### config.mk
export PLATFORM = ihp-sg13g2
export DESIGN_NAME = reg_file
export DESIGN_NICKNAME = d
export VERILOG_FILES = /design/src/rtl/reg_file.sv
export SDC_FILE = /design/constraint.sdc
export NUM_CORES = 2
export LEC_CHECK = 0
export BUFFER_PORTS_ARGS = -buffer_cell sg13g2_buf_2
export CAP_MARGIN = 15
export CORE_UTILIZATION = 56
export DETAILED_ROUTE_END_ITERATION = 8
export PLACE_DENSITY = 0.84
export SETUP_SLACK_MARGIN = 0.3
export SYNTH_ARGS = -nofsm -noshare
export SYNTH_HDL_FRONTEND = slang
export SYNTH_SLANG_ARGS = --single-unit
### constraint.sdc
create_clock -name clk -period 1.8 [get_ports clk]
set_input_delay 0.36 -clock clk [delete_from_list [all_inputs] [get_ports clk]]
set_output_delay 0.36 -clock clk [all_outputs]
set_load 0.005 [all_outputs]
### src/rtl/reg_file.sv
// Two-read, one-write register file with x0 hardwired to zero.
// Write-first bypass, saturating write counter and a sequential clear engine.
module reg_file #(
    parameter  int XLEN  = 32,
    parameter  int NREGS = 32,
    localparam int AW    = $clog2(NREGS)
) (
    input  logic            clk,
    input  logic            rst_n,
    input  logic [AW-1:0]   rs1_addr,
    input  logic [AW-1:0]   rs2_addr,
    input  logic [AW-1:0]   rd_addr,
    input  logic [XLEN-1:0] wr_data,
    input  logic            reg_write,
    input  logic            clear_req,
    output logic [XLEN-1:0] rd_data_1,
    output logic [XLEN-1:0] rd_data_2,
    output logic            busy,
    output logic            clear_done,
    output logic [15:0]     write_count
);

    typedef enum logic {
        IDLE,
        CLEAR
    } state_t;

    state_t          state, state_nx;
    logic [AW-1:0]   ptr, ptr_nx;
    logic            done_nx;
    logic            wr_en;
    logic [XLEN-1:0] regs [NREGS];

    assign wr_en = reg_write && (rd_addr != '0) && !busy;

    always_comb begin
        state_nx = state;
        ptr_nx   = ptr;
        busy     = 1'b0;
        done_nx  = 1'b0;
        unique case (state)
            IDLE: begin
                if (clear_req) begin
                    state_nx = CLEAR;
                    ptr_nx   = AW'(1);
                end
            end
            CLEAR: begin
                busy   = 1'b1;
                ptr_nx = ptr + AW'(1);
                if (ptr == AW'(NREGS - 1)) begin
                    state_nx = IDLE;
                    done_nx  = 1'b1;
                end
            end
            default: state_nx = IDLE;
        endcase
    end

    always_ff @(posedge clk or negedge rst_n) begin
        if (!rst_n) begin
            state      <= IDLE;
            ptr        <= '0;
            clear_done <= 1'b0;
        end else begin
            state      <= state_nx;
            ptr        <= ptr_nx;
            clear_done <= done_nx;
        end
    end

    // x0 is never targeted: writes skip it and the clear starts at 1
    always_ff @(posedge clk or negedge rst_n) begin
        if (!rst_n) begin
            for (int i = 0; i < NREGS; i++) begin
                regs[i] <= '0;
            end
        end else if (busy) begin
            regs[ptr] <= '0;
        end else if (wr_en) begin
            regs[rd_addr] <= wr_data;
        end
    end

    always_ff @(posedge clk or negedge rst_n) begin
        if (!rst_n) begin
            write_count <= '0;
        end else if (wr_en && (write_count != 16'hFFFF)) begin
            write_count <= write_count + 16'd1;
        end
    end

    always_comb begin
        rd_data_1 = '0;
        if (rs1_addr != '0) begin
            if (wr_en && (rd_addr == rs1_addr)) begin
                rd_data_1 = wr_data;
            end else begin
                rd_data_1 = regs[rs1_addr];
            end
        end
    end

    always_comb begin
        rd_data_2 = '0;
        if (rs2_addr != '0) begin
            if (wr_en && (rd_addr == rs2_addr)) begin
                rd_data_2 = wr_data;
            end else begin
                rd_data_2 = regs[rs2_addr];
            end
        end
    end

endmodule
Yosys cells after proc, flatten, opt, wreduce, memory -nomap -nowiden
Index checks and enable logic that the tools add are counted.

Bits in registers: 1047. Output and inout port bits: 82. Logic and storage cells: 93.

Add/sub/neg operators: 2. $lt $le $gt $ge: 6. Equality and inequality tests: 5. Reductions and logical operators: 12. Bitwise operators: 7. Mux-type cells: 25.

Operators with widths (count): 1024-bit 2-to-1 mux (2); 1024-bit bitwise AND (1); 1024-bit bitwise mux (1); 1024-bit inverter (1); 32-bit binary-select mux with 5-bit select (2); 32-bit demux with 5-bit select (2); 32-bit 2-to-1 mux (10); 6-bit >= comparator (second input constant) (4); 5-bit inverter with 6-bit output (4); 16-bit by 1-bit adder with 16-bit output (second input constant) (1); 16-bit inequality test (second input constant) (1); 5-bit nonzero test (3); 6-bit by 1-bit < comparator with 1-bit output (second input constant) (2); 5-bit == test (2); 5-bit case mux with 2 select lines (1); 1-bit logical AND (7); 5-bit by 1-bit adder with 5-bit output (second input constant) (1); 5-bit == test (second input constant) (1); 1-bit 2-to-1 mux (5); 5-bit 2-to-1 mux (1); 2-bit inequality test (second input constant) (1); 1-bit case mux with 2 select lines (1); 2-bit nonzero test (1); 1-bit logical NOT (1); 1-bit inverter (1).

Longest topological paths before layout
Word-level depth: 8. Depth in mapped cells: 12. Mapped depth without buffers: 6.

Worst setup path before layout
Ideal clock, no wire load.

Path kind: input port to output port. Start: in rs2_addr[0]. End: out rd_data_2[21]. Required time: 1440 ps. Buffers on the path: 4. Arrival time: 1420 ps. Setup slack: 20 ps. Stages on the path: 8. Path through: buf_2 buf_8 buf_8 buf_4 mux4_1 a221oi_1 nand3_1 mux2_1.

Cells in the longest elaborated chain, start to end: 6.

Ends and longest elaborated chain: start: declaration (line 11) `input logic [AW-1:0] rs2_addr,`; 5-bit inverter with 6-bit output (not written as such) (line 110) `rd_data_2 = regs[rs2_addr];`; 32-bit binary-select mux with 5-bit select (line 110); 32-bit 2-to-1 mux (not written as such) (2 in a row) (line 110); 32-bit 2-to-1 mux (line 107) `if (wr_en && (rd_addr == rs2_addr)) begin`; 32-bit 2-to-1 mux * (line 106) `if (rs2_addr != '0) begin`; end: declaration (line 17) `output logic [XLEN-1:0] rd_data_2,`.

Mark *: on every way between the ends. The rest lies on a longest branch, timed or not. The select of a mux whose other input is x is not followed.

Worst setup path in the final report
Start: in rs1_addr[0]. End: out rd_data_1[26].

Cells in the longest elaborated chain, start to end: 6.

Ends and longest elaborated chain: start: declaration (line 10) `input logic [AW-1:0] rs1_addr,`; 5-bit inverter with 6-bit output (not written as such) (line 99) `rd_data_1 = regs[rs1_addr];`; 32-bit binary-select mux with 5-bit select (line 99); 32-bit 2-to-1 mux (not written as such) (2 in a row) (line 99); 32-bit 2-to-1 mux (line 96) `if (wr_en && (rd_addr == rs1_addr)) begin`; 32-bit 2-to-1 mux * (line 95) `if (rs1_addr != '0) begin`; end: declaration (line 16) `output logic [XLEN-1:0] rd_data_1,`.

Marked as above.

==> metrics.md <==
| Metric | Value |
|---|---|
| Via count | around 63k |
| Final ANT Viol Nets | 0 |
| Initial antenna violation count | 1 |
| Hold Path Class | input pin to flop |
| Primary FF master, synth | dfrbpq_1 |
| RSZ-0062 raised after global routing | true |
| Setup WS post-layout | -0.599 ns |
| Avg WL per Cell | 65.3 µm |
| N_taps | 0 |
| Share of post-route cells with drive strength above 1 | 21.1% |
| Avg Vias per Cell | between 9 and 10 |
| Post-Synthesis Cells | ~5.3k |
| Fin cells | 6501 |
| Most common cell in the netlist | dfrbpq_1 |
| Die Ht | around 470 µm |
| Sw Pwr | about 16 mW |
| Cell area power density | between 500 and 600 nW/µm² |
| Core Box Area | between 150000 and 200000 µm² |
| CTS Hold Bufs | 0 |
| CTS sink cnt | 1047 |
| Crit path capture type | output port |
| Peak supply drop | roughly 0.010 V |
| Die width | about 470 µm |
| Slew HR | about four fifths |
| Syn Nets | 5389 |
| Least-Margin Pin Slew | ~0.48 ns |
| Violated checks | max-fanout violations, negative setup slack |
| Warnings from Yosys | 1 |
| Crit Path Class | input pin to output port |
| Seq pwr share | approximately 51% |
| Post-Syn Area | 106000 µm² |
| Internal power | between 50 and 60 mW |
| TritonRoute pass-1 iters | 8 |
| Gr usage total | 22.7% |
| Full die area | 221000 µm² |
| Fin Clk Skew | between 0.02 and 0.03 ns |
| GP Congestion | between 0.6 and 0.7 |
| Max Freq | approximately 0.42 GHz |
| IO Port Bufs | ~130 |
| CP required | roughly 1.4 ns |
| Root Driver | buf_16 |
| Most frequent CP cell | buf_2 |
| Synthesized flop and latch total | approximately 1.0k |
| Critical path launch point type | input pin |
| Area of the multi-input gates | about 45000 µm² |
| CP Cell Sequence | buf_2 > buf_2 > buf_2 > buf_8 > mux4_1 > nand2b_1 > nand3_1 > a221oi_1 > buf_2 > buf_2 |
| Drc violations | 0 |
| Floorplan row count | between 100 and 150 |
| Final cycle utilization of the critical path | 133% |
| Worst skew pair latency | 0.44 ns |
| CTS Buf Count | between 150 and 200 |
| CP max FO | 7 |
| Buffer levels on the longest clock path | 4 |
| Number of DRC markers in iteration 0 | 11.0k |
| IO Pins | ~130 |
| Final hold vios | 0 |
| Crit path largest cell delay | between 0.3 and 0.4 ns |
| Worst path slowest cell | a221oi_1 |
| Gr ovfl total | 0 |
| Initial Util | a little under three fifths |
| Final-layout fill cell count | between 6k and 7k |
| Drt total wl | 425 mm |
| Endpoints failing setup | 64 |
| First-pass GRT wire length | 547 mm |
| Overall power | around 70 mW |
| Fin Hold WS | approximately 0.14 ns |
| Synth top area share | around half |
| Syn-to-layout area delta | 22.2% |
| Crit path DAT | 2.04 ns |
| Leak pwr | between 4000 and 5000 nW |
| Mean Syn Cell Area | between 15 and 20 µm² |
| Dominant cell type by area after synthesis | dfrbpq_1 |
| Largest net degree at the start of global routing | 17 |
| Nets | roughly 6.5k |
| Part of the power in the clock network | about a third |
| Vias in the first global route | 55.5k |
| Register area | slightly above 50000 µm² |
| Max-fanout violation count | 1 |
| H-tree Lvls | 5 |
| Commonest cells post-synth | dfrbpq_1, o21ai_1, nand2_1 |
| Maxcap violations | 0 |
| Pins Over Slew Limit | 0 |
| CTS tree | built |
| Clock-pin transition on the worst setup and hold timing paths | around 0.02 ns |
| Minimum clock period | about 2.4 ns |
| Largest cells by area after synthesis | dfrbpq_1, mux4_1, o21ai_1 |
| DP Wirelength | 259 mm |
| Placed insts | just over 6k |
| Logic pwr share | 16.7% |
| Net Sw Frac | between 20% and 30% |
| Register area share after synthesis | between 40 and 50% |
| Synth unique cells | 39 |
| Run status | finished, violations left |
-- registers in the layout, summed over array words and instances (netlist names) --
name / cells
write_count: 16
state: 1
ptr: 5
regs: 1024
clear_done: 1
-- cell families (layout without fill, tap and decap cells) --
| family | Yosys count | in the layout | synth area share (%) |
|---|---|---|---|
| buffers and inverters | 1038 | 2200 | 9.91 |
| DFF | 1047 | 1047 | 48.5 |
| other | 0 | 1 | 0 |
| and+or+nand+nor | 1323 | 1323 | 10.1 |
| muxes | 565 | 565 | 18.7 |
| xor gates and xnor gates | 25 | 25 | 0.343 |
| AOI/OAI and AO/OA | 1340 | 1340 | 12.4 |
-- worst max-delay path, delay by kind of cell --
family / cells / cell delay [ns]
buffers and inverters: 6 / 0.87
AO/OA/AOI/OAI: 1 / 0.34
AND/OR/NAND/NOR: 2 / 0.25
multiplexers: 1 / 0.22
-- layout make-up --
class | count | share of cell area (%)
diodes | 1 | 0.00421
clock buffers | 183 | 6.42
clock inverters | 1 | 0.00421
inverters | 381 | 1.62
multi-input cells | 3253 | 34.5
flip-flops and latches | 1047 | 39.7
repair buffers | 1635 | 17.7
-- layer usage --
| layer | global-route usage, % | wire length [µm] |
|---|---|---|
| Metal5 | 1.24 | 11000 |
| Metal2 | 49.3 | 151000 |
| Metal4 | 12.4 | 107000 |
| Metal3 | 30.8 | 155000 |
-- cells in the final DEF, fill, tap and decap left out, types with 155 or more instances in the layout --
master / n
a22oi_1: 462
buf_1: 607
buf_16: 277
buf_2: 427
buf_4: 170
buf_8: 337
dfrbpq_1: 1035
inv_1: 375
mux4_1: 478
nand2_1: 731
nor2_1: 155
o21ai_1: 768
-- metrics by stage --
step / setup WS, ns / setup TNS (ns) / utilization, % / cell area [µm²]
3_5_place_dp: -0.614 / -44.25 / 62.4 / 117000
2_1_floorplan: 0.0859 / 0 / - / 108000
6_report: -0.599 / -27.37 / 69.1 / 129000
3_3_place_gp: -0.616 / -27.39 / 62.4 / 117000
5_1_grt: -0.651 / -34.38 / 69.1 / 129000
4_1_cts: -0.672 / -29.14 / 67.8 / 127000
-- power by group through the flow --
stage / logic [mW] / clock network, mW / registers, mW
after floorplan: 5.96 / 0 / 35.2
after detailed placement: 9.64 / 0 / 35.6
after CTS: 10.2 / 22.2 / 35.5
after global routing: 11.8 / 23.3 / 35.8
after global placement: 9.35 / 0 / 35.5
final: 11.8 / 23.0 / 35.8
-- path summary, 6_finish.rpt --
check	startpoint	end	slack [ns]	cells past startpoint
max	rs1_addr[0]	rd_data_1[26]	-0.60	10
min	clear_req	ptr[0]	0.14	3
max reg2reg	state	regs[805]	0.10	11
min reg2reg	regs[1016]	regs[1016]	0.29	1
max in group asynchronous	rst_n	regs[265]	0.71	4
min in group asynchronous	rst_n	regs[713]	0.34	1
-- timing repair --
action,CTS,global route
setup endpoints to repair,673,771
pin swaps,41,88
setup buffers,38,59
resized for setup,176,252
Power figures use the tool's default switching activity.
